[src/rtl/pipe_arith_pkg.sv]
// Shared definitions for the fixed-latency arithmetic pipes: op encoding and
// the per-lane result record.
package pipe_arith_pkg;

    localparam logic OP_ADD = 1'b0;
    localparam logic OP_SUB = 1'b1;

    // Widest lane any arithmetic pipe is expected to carry in a lane result.
    localparam int LANE_MAX_W = 64;

    typedef struct packed {
        logic [LANE_MAX_W-1:0] sum;
        logic                  ovf;
    } lane_res_t;

endpackage

[src/rtl/addsub_lane.sv]
// One lane of combinational add/subtract with overflow detection and
// optional clamping to the representable range.
module addsub_lane
    import pipe_arith_pkg::*;
#(
    parameter int WIDTH    = 32,
    parameter bit SIGNED   = 1'b0,
    parameter bit SATURATE = 1'b0
) (
    input  logic [WIDTH-1:0] a,
    input  logic [WIDTH-1:0] b,
    input  logic             op,
    output logic [WIDTH-1:0] sum,
    output logic             ovf
);

    logic [WIDTH:0]   ext;
    logic [WIDTH-1:0] raw;
    logic             ovf_w;

    // Clamp target: signed picks the rail on the side of the true result,
    // whose sign always equals a's sign when overflow occurs.
    function automatic logic [WIDTH-1:0] sat_value(input logic is_sub, input logic neg);
        logic [WIDTH-1:0] v;
        if (SIGNED) begin
            v = '1;
            v[WIDTH-1] = 1'b0;
            if (neg) v = ~v;
        end else begin
            v = is_sub ? '0 : '1;
        end
        return v;
    endfunction

    always_comb begin
        ext = (op == OP_SUB) ? ({1'b0, a} - {1'b0, b}) : ({1'b0, a} + {1'b0, b});
        raw = ext[WIDTH-1:0];
        if (SIGNED) begin
            if (op == OP_SUB)
                ovf_w = (a[WIDTH-1] != b[WIDTH-1]) && (raw[WIDTH-1] != a[WIDTH-1]);
            else
                ovf_w = (a[WIDTH-1] == b[WIDTH-1]) && (raw[WIDTH-1] != a[WIDTH-1]);
        end else begin
            ovf_w = ext[WIDTH];
        end
        ovf = ovf_w;
        sum = (SATURATE && ovf_w) ? sat_value(op == OP_SUB, a[WIDTH-1]) : raw;
    end

endmodule

[src/rtl/pipelined_addsub.sv]
// Multi-lane add/subtract pipeline with valid/ready flow control; stages
// collapse bubbles so any empty slot keeps the input ready.
module pipelined_addsub
    import pipe_arith_pkg::*;
#(
    parameter int WIDTH    = 32,
    parameter int LANES    = 1,
    parameter int LATENCY  = 4,
    parameter int TAG_W    = 8,
    parameter bit SIGNED   = 1'b0,
    parameter bit SATURATE = 1'b0
) (
    input  logic                   clock,
    input  logic                   reset,
    input  logic                   in_valid,
    output logic                   in_ready,
    input  logic                   in_op,
    input  logic [LANES*WIDTH-1:0] in_a,
    input  logic [LANES*WIDTH-1:0] in_b,
    input  logic [TAG_W-1:0]       in_tag,
    output logic                   out_valid,
    input  logic                   out_ready,
    output logic [LANES*WIDTH-1:0] out_sum,
    output logic [LANES-1:0]       out_ovf,
    output logic [TAG_W-1:0]       out_tag
);

    localparam int DW = LANES * WIDTH;

    logic [DW-1:0]    lane_sum;
    logic [LANES-1:0] lane_ovf;

    for (genvar k = 0; k < LANES; k++) begin : g_lane
        addsub_lane #(
            .WIDTH   (WIDTH),
            .SIGNED  (SIGNED),
            .SATURATE(SATURATE)
        ) u_lane (
            .a  (in_a[k*WIDTH +: WIDTH]),
            .b  (in_b[k*WIDTH +: WIDTH]),
            .op (in_op),
            .sum(lane_sum[k*WIDTH +: WIDTH]),
            .ovf(lane_ovf[k])
        );
    end

    logic             vld_q [LATENCY];
    logic             vld_d [LATENCY];
    logic [DW-1:0]    sum_q [LATENCY];
    logic [DW-1:0]    sum_d [LATENCY];
    logic [LANES-1:0] ovf_q [LATENCY];
    logic [LANES-1:0] ovf_d [LATENCY];
    logic [TAG_W-1:0] tag_q [LATENCY];
    logic [TAG_W-1:0] tag_d [LATENCY];
    logic [LATENCY-1:0] adv;

    always_comb begin
        adv = '0;
        adv[LATENCY-1] = !vld_q[LATENCY-1] || out_ready;
        for (int i = LATENCY - 2; i >= 0; i--) begin
            adv[i] = !vld_q[i] || adv[i+1];
        end
        // Stages come out of reset empty, so reset must gate ready explicitly.
        in_ready = adv[0] && reset;

        vld_d = vld_q;
        sum_d = sum_q;
        ovf_d = ovf_q;
        tag_d = tag_q;
        if (adv[0]) begin
            vld_d[0] = in_valid;
            sum_d[0] = lane_sum;
            ovf_d[0] = lane_ovf;
            tag_d[0] = in_tag;
        end
        for (int i = 1; i < LATENCY; i++) begin
            if (adv[i]) begin
                vld_d[i] = vld_q[i-1];
                sum_d[i] = sum_q[i-1];
                ovf_d[i] = ovf_q[i-1];
                tag_d[i] = tag_q[i-1];
            end
        end
    end

    always_ff @(posedge clock or negedge reset) begin
        if (!reset) begin
            for (int i = 0; i < LATENCY; i++) begin
                vld_q[i] <= 1'b0;
                sum_q[i] <= '0;
                ovf_q[i] <= '0;
                tag_q[i] <= '0;
            end
        end else begin
            vld_q <= vld_d;
            sum_q <= sum_d;
            ovf_q <= ovf_d;
            tag_q <= tag_d;
        end
    end

    assign out_valid = vld_q[LATENCY-1];
    assign out_sum   = sum_q[LATENCY-1];
    assign out_ovf   = ovf_q[LATENCY-1];
    assign out_tag   = tag_q[LATENCY-1];

endmodule

[config.mk]
export PLATFORM = ihp-sg13g2
export DESIGN_NAME = pipelined_addsub
export DESIGN_NICKNAME = d
export VERILOG_FILES = /design/src/rtl/pipe_arith_pkg.sv /design/src/rtl/addsub_lane.sv /design/src/rtl/pipelined_addsub.sv
export SDC_FILE = /design/constraint.sdc
export NUM_CORES = 1
export LEC_CHECK = 0
export ABC_AREA = 1
export BUFFER_PORTS_ARGS = -buffer_cell sg13g2_buf_2
export CORE_MARGIN = 25
export CORE_UTILIZATION = 45
export DETAILED_ROUTE_END_ITERATION = 7
export PLACE_DENSITY = 0.63
export SYNTH_ARGS = -nofsm -noshare
export SYNTH_HDL_FRONTEND = slang
export SYNTH_SLANG_ARGS = --single-unit
export TNS_END_PERCENT = 50
[constraint.sdc]
create_clock -name clock -period 4.05 [get_ports clock]
set_input_delay 0.81 -clock clock [delete_from_list [all_inputs] [get_ports clock]]
set_output_delay 0.81 -clock clock [all_outputs]
set_load 0.005 [all_outputs]
[ihp-sg13g2_excerpts/config.mk]
# From ihp-sg13g2/config.mk (excerpt)
# The design's config.mk overrides what is set with ?=.
export DONT_USE_CELLS += \
sg13g2_lgcp_1 \
sg13g2_sighold \
sg13g2_slgcp_1 \
sg13g2_dfrbp_2
export MIN_ROUTING_LAYER    ?= Metal2
export MAX_ROUTING_LAYER    ?= Metal5
[ihp-sg13g2_excerpts/tech.lef]
# From ihp-sg13g2/lef/sg13g2_tech.lef (excerpt)
LAYER Metal1
  TYPE ROUTING ;
  DIRECTION HORIZONTAL ;
  PITCH 0.42 ;
  WIDTH 0.16 ;
END Metal1
LAYER Metal2
  TYPE ROUTING ;
  DIRECTION VERTICAL ;
  PITCH 0.48 ;
  WIDTH 0.20 ;
END Metal2
LAYER Metal3
  TYPE ROUTING ;
  DIRECTION HORIZONTAL ;
  PITCH 0.42 ;
  WIDTH 0.20 ;
END Metal3
LAYER Metal4
  TYPE ROUTING ;
  DIRECTION VERTICAL ;
  PITCH 0.48 ;
  WIDTH 0.20 ;
END Metal4
LAYER Metal5
  TYPE ROUTING ;
  DIRECTION HORIZONTAL ;
  PITCH 0.42 ;
  WIDTH 0.20 ;
END Metal5
# From ihp-sg13g2/lef/sg13g2_stdcell.lef (excerpt)
SITE CoreSite
  CLASS CORE ;
  SIZE 0.48 BY 3.78 ;
END CoreSite
[ihp-sg13g2_excerpts/setRC.tcl]
# From ihp-sg13g2/setRC.tcl (excerpt)
# kohm/um and pF/um, for estimates until the routed wires are extracted.
set_layer_rc -layer Metal2 -resistance 2.53519E-03 -capacitance 1.69121E-04
set_layer_rc -layer Metal3 -resistance 1.54329E-03 -capacitance 1.82832E-04
set_layer_rc -layer Metal4 -resistance 6.31424E-04 -capacitance 1.66454E-04
set_layer_rc -layer Metal5 -resistance 6.84051E-04 -capacitance 8.57431E-05
set_wire_rc -signal -resistance 2.07259E-03 -capacitance 1.73072E-04
set_wire_rc -clock -resistance 2.48603E-03 -capacitance 1.44812E-04
[ihp-sg13g2_excerpts/cells.lib]
/* Excerpt of the cell library that the flow read, with its values unchanged. It holds, for a
   selection of cell families, the type with the most total area after synthesis (run 1). It also
   covers part of the worst setup path after layout (run 1). Delay tables are given for some arcs of
   that path, cut to the rows and columns near its slews and loads. Other cells, attributes and
   tables are omitted. */
/* ihp-sg13g2/lib/sg13g2_stdcell_typ_1p20V_25C.lib */
library (sg13g2_stdcell_typ_1p20V_25C) {
  delay_model : table_lookup;
  capacitive_load_unit (1,pf);
  leakage_power_unit : "1pW";
  time_unit : "1ns";
  voltage_unit : "1V";
  nom_temperature : 25;
  nom_voltage : 1.2;
  operating_conditions (sg13g2_stdcell_typ_1p20V_25C) {
    process : 1;
    temperature : 25;
    voltage : 1.2;
  }
  lu_table_template (TIMING_DELAY_7x7ds1) {
    variable_1 : input_net_transition;
    variable_2 : total_output_net_capacitance;
  }
  cell (sg13g2_buf_2) {
    area : 9.072;
    pin (X) {
      direction : "output";
      function : "A";
      timing () {
        related_pin : "A";
        timing_sense : positive_unate;
        timing_type : combinational;
        cell_fall (TIMING_DELAY_7x7ds1) {
          index_1 ("0.0186, 0.0966");
          index_2 ("0.001, 0.0468");
          values ( \
            "0.0610477, 0.122568", \
            "0.0973287, 0.160149" \
          );
        }
      }
    }
    pin (A) {
      direction : "input";
      capacitance : 0.00261926;
    }
  }
  cell (sg13g2_dfrbpq_1) {
    area : 48.9888;
    cell_leakage_power : 510.516;
    pin (Q) {
      direction : "output";
      function : "IQ";
    }
    pin (CLK) {
      direction : "input";
      capacitance : 0.00276968;
    }
    pin (D) {
      direction : "input";
      capacitance : 0.00141962;
    }
    pin (RESET_B) {
      direction : "input";
      capacitance : 0.00508666;
    }
    ff (IQ,IQN) {
      clear : "RESET_B'";
      clocked_on : "CLK";
      next_state : "D";
    }
  }
  cell (sg13g2_mux2_1) {
    area : 18.144;
    cell_leakage_power : 246.339;
    pin (X) {
      direction : "output";
      function : "(!S*A0)+(S*A1)";
    }
    pin (A0) {
      direction : "input";
      capacitance : 0.00278055;
    }
    pin (A1) {
      direction : "input";
      capacitance : 0.00288461;
    }
    pin (S) {
      direction : "input";
      capacitance : 0.00505031;
    }
  }
  cell (sg13g2_nand2_1) {
    area : 7.2576;
    cell_leakage_power : 81.2456;
    pin (Y) {
      direction : "output";
      function : "!(A*B)";
    }
    pin (A) {
      direction : "input";
      capacitance : 0.00288593;
    }
    pin (B) {
      direction : "input";
      capacitance : 0.00297812;
    }
  }
  cell (sg13g2_nand2_2) {
    area : 10.8864;
    pin (Y) {
      direction : "output";
      function : "!(A*B)";
      timing () {
        related_pin : "A";
        timing_sense : negative_unate;
        timing_type : combinational;
        cell_fall (TIMING_DELAY_7x7ds1) {
          index_1 ("0.0186, 0.0966");
          index_2 ("0.001, 0.0468");
          values ( \
            "0.027759, 0.128487", \
            "0.0486642, 0.169885" \
          );
        }
      }
    }
    pin (A) {
      direction : "input";
      capacitance : 0.00559162;
    }
    pin (B) {
      direction : "input";
      capacitance : 0.00571313;
    }
  }
  cell (sg13g2_nor2_2) {
    area : 10.8864;
    pin (Y) {
      direction : "output";
      function : "!(A+B)";
      timing () {
        related_pin : "B";
        timing_sense : negative_unate;
        timing_type : combinational;
        cell_fall (TIMING_DELAY_7x7ds1) {
          index_1 ("0.0966, 0.174, 0.3294");
          index_2 ("0.001, 0.0234");
          values ( \
            "0.0386333, 0.0870498", \
            "0.0485818, 0.112864", \
            "0.060578, 0.150354" \
          );
        }
      }
    }
    pin (A) {
      direction : "input";
      capacitance : 0.00580332;
    }
    pin (B) {
      direction : "input";
      capacitance : 0.00560432;
    }
  }
  cell (sg13g2_xnor2_1) {
    area : 14.5152;
    pin (Y) {
      direction : "output";
      function : "!(A^B)";
      timing () {
        related_pin : "B";
        timing_sense : non_unate;
        timing_type : combinational;
        cell_rise (TIMING_DELAY_7x7ds1) {
          index_1 ("0.0186, 0.0966, 0.174");
          index_2 ("0.001, 0.0234");
          values ( \
            "0.04714, 0.18021", \
            "0.0754391, 0.216223", \
            "0.0931871, 0.250497" \
          );
        }
      }
    }
    pin (A) {
      direction : "input";
      capacitance : 0.00562179;
    }
    pin (B) {
      direction : "input";
      capacitance : 0.00508831;
    }
  }
}
-- Use of the excerpt's cells after synthesis (run 1)
- cells by type (cell ; count ; area of all instances (µm²)):
    dfrbpq_1 ; 168 ; 8230.1
    mux2_1 ; 91 ; 1651.1
    nand2_1 ; 145 ; 1052.4
    xnor2_1 ; 23 ; 333.8
    nand2_2 ; 14 ; 152.4
    nor2_2 ; 9 ; 98.0
    buf_2 ; 3 ; 27.2
    other types (24) ; 467 ; 3855.4
    total ; 920 ; 15400.5

-- Worst setup path after layout (run 1), arc by arc
Extracted parasitics: loads include the wires, and delays are computed at the effective capacitance, not at the whole load.
- path type: input -> register
- input arrival: 0.8100 ns
- arc by arc (cell ; timing arc ; transitions ; wire delay to the input (ns) ; input transition (ns) ; fanout ; load capacitance (pF) ; cell delay (ns) ; arrival at the output (ns)):
    buf_2 ; A->X ; fall->fall ; 0.0001 ; 0.0002 ; 4 ; 0.0189 ; 0.0764 ; 0.8865
    nor2_2 ; A->Y ; fall->rise ; 0.0001 ; 0.0402 ; 3 ; 0.0123 ; 0.0806 ; 0.9672
    nand4_1 ; A->Y ; rise->fall ; 0.0001 ; 0.0678 ; 2 ; 0.0105 ; 0.1516 ; 1.1188
    nor2_2 ; B->Y ; fall->rise ; 0.0001 ; 0.1493 ; 2 ; 0.0100 ; 0.0966 ; 1.2155
    nand2_2 ; A->Y ; rise->fall ; 0.0001 ; 0.0777 ; 2 ; 0.0099 ; 0.0662 ; 1.2818
    nor2_2 ; B->Y ; fall->rise ; 0.0001 ; 0.0497 ; 4 ; 0.0154 ; 0.0866 ; 1.3685
    nand3_1 ; A->Y ; rise->fall ; 0.0001 ; 0.0826 ; 3 ; 0.0144 ; 0.1519 ; 1.5205
    nor3_2 ; C->Y ; fall->rise ; 0.0001 ; 0.1432 ; 2 ; 0.0100 ; 0.1218 ; 1.6424
    nand2b_2 ; B->Y ; rise->fall ; 0.0001 ; 0.1117 ; 2 ; 0.0110 ; 0.0784 ; 1.7208
    nor2_2 ; B->Y ; fall->rise ; 0.0001 ; 0.0583 ; 2 ; 0.0105 ; 0.0732 ; 1.7942
    nand2_2 ; A->Y ; rise->fall ; 0.0001 ; 0.0646 ; 3 ; 0.0140 ; 0.0722 ; 1.8664
    nor3_2 ; C->Y ; fall->rise ; 0.0001 ; 0.0587 ; 2 ; 0.0100 ; 0.0993 ; 1.9659
    [... 6 more ...] ; n/a ; n/a ; n/a ; n/a ; n/a ; n/a ; n/a ; n/a
    xnor2_1 ; B->Y ; rise->rise ; 0.0000 ; 0.1717 ; 2 ; 0.0103 ; 0.1580 ; 2.8786
    nor2_2 ; B->Y ; rise->fall ; 0.0001 ; 0.1302 ; 3 ; 0.0102 ; 0.0657 ; 2.9444
    nand2b_2 ; A_N->Y ; fall->fall ; 0.0001 ; 0.0428 ; 3 ; 0.0173 ; 0.1330 ; 3.0774
    nor2_2 ; A->Y ; fall->rise ; 0.0001 ; 0.0677 ; 1 ; 0.0064 ; 0.0711 ; 3.1487
    nand2_2 ; B->Y ; rise->fall ; 0.0000 ; 0.0522 ; 1 ; 0.0062 ; 0.0558 ; 3.2045
    nand2_2 ; A->Y ; fall->rise ; 0.0000 ; 0.0391 ; 2 ; 0.0124 ; 0.0433 ; 3.2478
    nand2_2 ; A->Y ; rise->fall ; 0.0001 ; 0.0453 ; 1 ; 0.0060 ; 0.0466 ; 3.2946
    nand2_2 ; A->Y ; fall->rise ; 0.0000 ; 0.0354 ; 2 ; 0.0071 ; 0.0339 ; 3.3285
    nand3_1 ; A->Y ; rise->fall ; 0.0001 ; 0.0314 ; 3 ; 0.0102 ; 0.1048 ; 3.4333
    nand3_1 ; A->Y ; fall->rise ; 0.0001 ; 0.1073 ; 1 ; 0.0037 ; 0.0614 ; 3.4948
    nand3_1 ; B->Y ; rise->fall ; 0.0000 ; 0.0464 ; 1 ; 0.0068 ; 0.0984 ; 3.5932
    nand2_2 ; A->Y ; fall->rise ; 0.0001 ; 0.0850 ; 1 ; 0.0019 ; 0.0379 ; 3.6312
- arrival: 3.6312 ns
- data required time: 4.2980 ns
- setup slack: 0.6668 ns

==> results.cfg, run 1 <==
[status]
outcome = finished with violations
violations = fanout limit

[pwr]
pwr-share-clk = 0.306
switching_share = 0.184
power_switching_mw = 1.02
internal_power_mw = 4.51
power_mw = 5.53
seqPwrFrac = 0.558
ir_drop_uv = 3630
powerDensity_nw_per_um2 = 307
comb_power_share = 0.136
leakagePower_nw = 1080

[synthesis]
synthCells = 920
synthTopCellsByCount = dfrbpq_1 (168), nand2_1 (145), inv_1 (95)
synth-seq-area-share = 0.534
synth_area_um2 = 15400
ys_seq_elements = 168
synth.area.top_cells = dfrbpq_1 (53%), mux2_1 (11%), nand2_1 (6.8%)
ys_types = 31
yosysMostFrequentCell = dfrbpq_1
synth_top_cell_area_share = 0.534
yosysWarnings = 1
ys.flop_type = dfrbpq_1
yosysTopAreaCell = dfrbpq_1
syn_area_per_cell_um2 = 16.7
syn_nets = 997

[routing]
wl_metal3_um = 12300
via_per_inst = 5.37
postRouteAntennaNets = 0
drcViolationCount = 0
metal4_length_um = 102
metal2_length_um = 11200
wire_per_inst_um = 21.5
drtIter0Drc = 212
drt-pass1-iter-count = 4
wirelength_um = 23500
vias = 5868

[floorplan]
io_pins = 120
std_cell_rows = 48
die_y_um = 235
core_area_um2 = 33400
dieArea_um2 = 55200
floorplan.initialDensity = 0.461
tap_cells = 0
die_width_um = 235

[timing]
tightestPinTransition_ns = 0.331
slew_viol_final = 0
drv_fanout = 1
finClkSkew_ns = 0.0102
fmax_mhz = 296
setup_tns_ns = 0
setup_viol = 0
period_needed_ns = 3.38
post-route-period-util = 0.835
rsz0062_at_grt = no
hold_viol = 0
slew_headroom = 0.868

[cts]
cts_setup_buffers = 0
h-tree-depth = 5
cts.sinks = 168
postCtsResizedCells = 0
clock_latency_ns = 0.37
cts_buffers = 49
cts_hold_buf = 0
root_buffer = buf_8
ctsLongestPathBuffers = 3
cts_tree = built
path_clk_slew_ns = 0.03

[worst_setup_path]
cp.arrival_ns = 3.63
critPathMaxStageDelay_ns = 0.20
end_kind = register
slowest_stage = nand4_1
cp_common_cell = nand2_2
crit_type = primary input to register
cp.required_ns = 4.30
crit_path_start_kind = primary input
crit_fanout = 5

[global_routing]
track_usage = 0.0581
grt_overflow = 0
grt_pass1_vias = 6334
grt_pass1_wl_um = 37500
antenna_found_initial = 0
grt_max_degree = 17

[cells_and_area]
fin_util = 0.538
drive_above_1_share = 0.185
area_delta_synth_final_pct = 16.8
finalNetCount = 1164
antenna_cells = 0

[job]
drv_cap = 0

[place]
dpl.hpwl_um = 19000
port_buffers = 119
routabilityCongestion = 0.515

[min_path]
hold_path.class = register to register
[routing by layer]
layer   part of all wire  track usage  up-vias
Metal5                 0            0        -
Metal4            0.0043            0        0
Metal3              0.52        0.110       10
Metal2              0.47        0.123     2471
Metal1                 -            -     3387
[power by group through the flow]
stage	registers [mW]	clock network (mW)	logic [mW]
2_1_floorplan	3.04	0	0.561
3_3_place_gp	3.12	0	0.766
3_5_place_dp	3.12	0	0.772
4_1_cts	3.10	1.72	0.775
5_1_grt	3.14	1.79	0.863
6_report	3.08	1.69	0.754
[final timing paths]
path	startpoint	end	slack, ns	cells past startpoint
setup reg to reg	out_valid$_DFFE_PN0P_	sum_q[92]$_DFFE_PN0P_	1.91	13
min in group asynchronous	reset	sum_q[45]$_DFFE_PN0P_	0.88	2
setup / recovery	in_b[0]	ovf_q[3]$_DFFE_PN0P_	0.67	30
hold reg to reg	vld_q[2]$_DFFE_PN0P_	vld_q[1]$_DFFE_PN0P_	0.28	2
max in group asynchronous	reset	out_sum[23]$_DFFE_PN0P_	2.26	6
hold / removal	vld_q[2]$_DFFE_PN0P_	vld_q[1]$_DFFE_PN0P_	0.28	2
[sequential cells by signal, indices dropped and copies added, names as in the netlist]
| register | cells |
|---|---|
| out_sum | 32 |
| sum_q | 96 |
| vld_q | 3 |
| out_tag | 8 |
| ovf_q | 3 |
| out_valid | 1 |
| tag_q | 24 |
| out_ovf | 1 |
[kinds of logic (layout without fill, tap and decap cells)]
family	after synthesis	count (layout)	synth area share
xor gates and xnor gates	47	47	0.0443
DFF	168	168	0.534
AOI/OAI and AO/OA	116	116	0.0694
buffers and inverters	169	342	0.0700
muxes	91	91	0.107
and+or+nand+nor	329	329	0.175
[area by class of cell]
| cell class | instances | area (um^2) |
|---|---|---|
| Fill cell | 1853 | 15500 |
| Sequential cell | 168 | 8230 |
| Multi-Input combinational cell | 583 | 6090 |
| Timing Repair Buffer | 187 | 1570 |
| Clock buffer | 49 | 1500 |
| Inverter | 98 | 543 |
| Clock inverter | 8 | 43.5 |
[worst max-delay path: cells and delay by family]
kind	cells	cell delay [ns]
AOI/OAI and AO/OA	1	0.20
xor gates and xnor gates	1	0.16
buffers and inverters	1	0.08
and+or+nand+nor	27	2.39
[cells in the final DEF (no fill, tap or decap), drive strengths merged]
cell type	count
a21o	1
a21oi	56
a22oi	4
and2	6
buf	236
dfrbpq	168
inv	106
mux2	91
nand2	159
nand2b	17
nand3	25
nand3b	7
nand4	3
nor2	90
nor2b	11
nor3	5
nor4	1
o21ai	55
or2	5
xnor2	23
xor2	24
[metrics by stage]
stage / hold slack [ns] / instances / area, um^2 / worst slack, ns
2_1_floorplan: 0.266 / 920 / 15400 / 0.699
3_3_place_gp: 0.272 / 1036 / 16400 / 0.348
3_5_place_dp: 0.273 / 1036 / 16400 / 0.295
4_1_cts: 0.278 / 1093 / 18000 / 0.685
5_1_grt: 0.293 / 1093 / 18000 / 0.266
6_report: 0.278 / 1093 / 18000 / 0.667
Note: power is estimated with default switching activity, not from simulation.
==> run 2: changes to the inputs <==
- ABC_AREA: 1 -> 0
- PLACE_DENSITY: 0.63 -> 0.64
- clock period: 4.05 -> 3.1 ns (I/O delays scaled with it)
==> run 2 against run 1 <==
Compared with the run above:
- power is 39% higher
- die area is 15% higher
- clock skew is 0.0012 ns lower
- core utilization is 0.54 points higher
- sequential power is 37% higher
- largest cell class is now multi-input combinational cells
- the flow still finishes with violations (fanout limit)
- first-iteration DRC count is 83% higher
- area after synthesis is 19% higher
- sequential cell count stayed put
- non-clock buffer count is 182 higher
- via count is 35% higher
- global-route usage is 0.87 points higher
==> results.cfg, run 2 <==
[cells_and_area]
design_area_um2 = 21900
finalNetCount = 1471
regArea_um2 = 8230
antenna_cells = 0
mostFrequentLayoutCells = buf_1 (218), dfrbpq_1 (168), buf_2 (145), mux2_1 (134), o21ai_1 (96)
multi_input_area_um2 = 8870
drive_above_1_share = 0.162
nFillCells = 2221
final_common_cell = buf_1
area_delta_synth_final_pct = 19.3
stdcell_count = 1400
largest-register = sum_q
largest_reg_flops = 96

[routing]
drt-pass1-iter-count = 5
wirelength_um = 32300
postRouteAntennaNets = 0
vias = 7933
via_per_inst = 5.67
drcViolationCount = 0
drtIter0Drc = 389
wire_per_inst_um = 23.1

[synthesis]
synthCells = 1099
syn_nets = 1176
syn_area_per_cell_um2 = 16.7
synth_area_um2 = 18300
yosysWarnings = 1
yosysTopAreaCell = dfrbpq_1
synth-seq-area-share = 0.449
synth_top_cell_area_share = 0.449
ys_types = 35
synthTopCellsByCount = dfrbpq_1 (168), mux2_1 (134), buf_1 (96), o21ai_1 (96), xnor2_1 (94)
ys.flop_type = dfrbpq_1
synth.area.top_cells = dfrbpq_1 (45%), mux2_1 (13%), xnor2_1 (7.4%)
yosysMostFrequentCell = dfrbpq_1
ys_seq_elements = 168

[worst_setup_path]
critPathCapture = sum_q[127]$_DFFE_PN0P_
rr_worst_depth = 10
path_cells = buf_2 > buf_2 > or4_1 > nor4_2 > a21oi_2 > xnor2_1 > a21oi_1 > a21oi_2 > a221oi_1 > a221oi_1 > o21ai_1 > a21oi_2 > o21ai_1 > buf_1 > a21oi_2 > or2_1 > a21o_1 > a22oi_1 > nand2b_2 > a21oi_2 > xnor2_1 > a21oi_1
critPathMaxStageDelay_ns = 0.23
cp.required_ns = 3.34
cp_common_cell = a21oi_2
reg2reg_to = sum_q[98]$_DFFE_PN0P_
critPathLaunch = in_b[3]
crit_fanout = 4
crit_type = primary input to register
critPathTopFamily = compound AO/OA/AOI/OAI gates
slowest_stage = or4_1
worst-path-buf-inv = 3
reg2reg_slack_ns = 1.31
cp.arrival_ns = 3.34
cp_num_cells = 22
crit_path_start_kind = primary input
end_kind = register
r2r-start = out_valid$_DFFE_PN0P_

[global_routing]
track_usage = 0.0667
grt_overflow = 0
grt_pass1_wl_um = 50900
antenna_found_initial = 0
grt_pass1_vias = 8288
grt_max_degree = 17

[place]
port_buffers = 119
pre_cts_ws_ns = -0.342
routabilityCongestion = 0.500
dpl.hpwl_um = 26200
place_area_um2 = 20100
dp_cells = 1325

[timing]
fin_ws_ns = 0.00567
finClkSkew_ns = 0.00898
post-route-period-util = 0.998
fmax_mhz = 323
slew_headroom = 0.903
whs_ns = 0.278
rsz0062_at_grt = yes
drv_fanout = 1
tightestPinTransition_ns = 0.243
setup_viol = 0
hold_viol = 0
period_needed_ns = 3.09
slew_viol_final = 0

[floorplan]
tap_cells = 0
floorplan.initialDensity = 0.455
die_y_um = 252
die_width_um = 252
std_cell_rows = 53
io_pins = 120
dieArea_um2 = 63500
core_area_um2 = 40300

[cts]
path_clk_slew_ns = 0.03
ctsLongestPathBuffers = 3
cts_tree = built
root_buffer = buf_8
h-tree-depth = 5
cts_hold_buf = 0
clock_latency_ns = 0.37
cts.sinks = 168
cts_buffers = 49

[pwr]
switching_share = 0.190
powerDensity_nw_per_um2 = 352
internal_power_mw = 6.23
ir_drop_uv = 6700
power_mw = 7.69
power_switching_mw = 1.46
comb_power_share = 0.167
pwr-share-clk = 0.286
leakagePower_nw = 1300
seqPwrFrac = 0.547

[job]
drv_cap = 0

[status]
outcome = finished with violations
violations = fanout limit

[min_path]
hold_path.class = register to register
run 2: cell types whose count changed in the layout (fill, tap and decap cells not counted), sizes merged, moves of 12 or more:
cell and delta:
a221oi +15, buf +182, xor2 -14, nor3 +22, o21ai +41, a21o +12, mux2 +43, a22oi +16
inv -57, nand2 -84, xnor2 +71, a21oi +27
run 2: how the worst min path moves through the flow:
stage	end	cells past startpoint	startpoint	slack, ns
2_1_floorplan	vld_q[1]$_DFFE_PN0P_	2	vld_q[2]$_DFFE_PN0P_	0.26
3_3_place_gp	ovf_q[3]$_DFFE_PN0P_	2	ovf_q[3]$_DFFE_PN0P_	0.27
3_5_place_dp	ovf_q[3]$_DFFE_PN0P_	2	ovf_q[3]$_DFFE_PN0P_	0.28
4_1_cts	sum_q[107]$_DFFE_PN0P_	2	sum_q[107]$_DFFE_PN0P_	0.28
5_1_grt	vld_q[1]$_DFFE_PN0P_	2	vld_q[2]$_DFFE_PN0P_	0.28
6_report	vld_q[1]$_DFFE_PN0P_	2	vld_q[2]$_DFFE_PN0P_	0.28
run 2: worst register-to-register path, stage by stage, from the launching register on:
cell      delay, ns
dfrbpq_1       0.18
nor2b_1        0.21
nand2_1        0.12
nor2_1         0.14
buf_1          0.20
and2_1         0.21
buf_1          0.18
buf_2          0.14
buf_1          0.16
nand2_1        0.08
o21ai_1        0.04
run 2: power by group through the flow:
stage | clock, mW | combinational (mW) | sequential (mW)
after floorplan | 0 | 0.934 | 4.13
after global placement | 0 | 1.26 | 4.25
after detailed placement | 0 | 1.28 | 4.26
after global routing | 2.32 | 1.43 | 4.30
final | 2.20 | 1.28 | 4.21
after CTS | 2.23 | 1.29 | 4.24
run 2: cell type report:
class                   count  area share
flip-flops and latches    168       0.376
repair buffers            369       0.138
multi-input cells         765       0.405
clock buffers              49      0.0687
inverters                  41      0.0102
clock inverters             8     0.00199
run 2: cells by family (layout without fill, tap and decap cells):
kind of cell / after synthesis / count (layout) / synth area share
xor+xnor: 104 / 104 / 0.0823
mux: 134 / 134 / 0.133
simple gates: 300 / 300 / 0.142
flops: 168 / 168 / 0.449
buf+inv: 166 / 467 / 0.0704
compound gates: 227 / 227 / 0.124
run 2: repair_timing:
action,in CTS,in global routing
endpoints found under the setup margin,0,5
gates resized for setup,0,20
setup buffers,0,18
run 2: per-stage QoR:
step / utilization / setup TNS, ns
after floorplan: - / 0
after global placement: 0.499 / -0.932
after detailed placement: 0.499 / -1.44
after CTS: 0.537 / 0
after global routing: 0.543 / -0.739
final: 0.543 / 0
run 2: metal layers:
| layer | vias up | track usage | wire (um) |
|---|---|---|---|
| Metal5 | - | 0 | 0 |
| Metal4 | 0 | 0 | 334 |
| Metal3 | 86 | 0.116 | 15300 |
| Metal2 | 3403 | 0.155 | 16700 |
| Metal1 | 4444 | - | - |
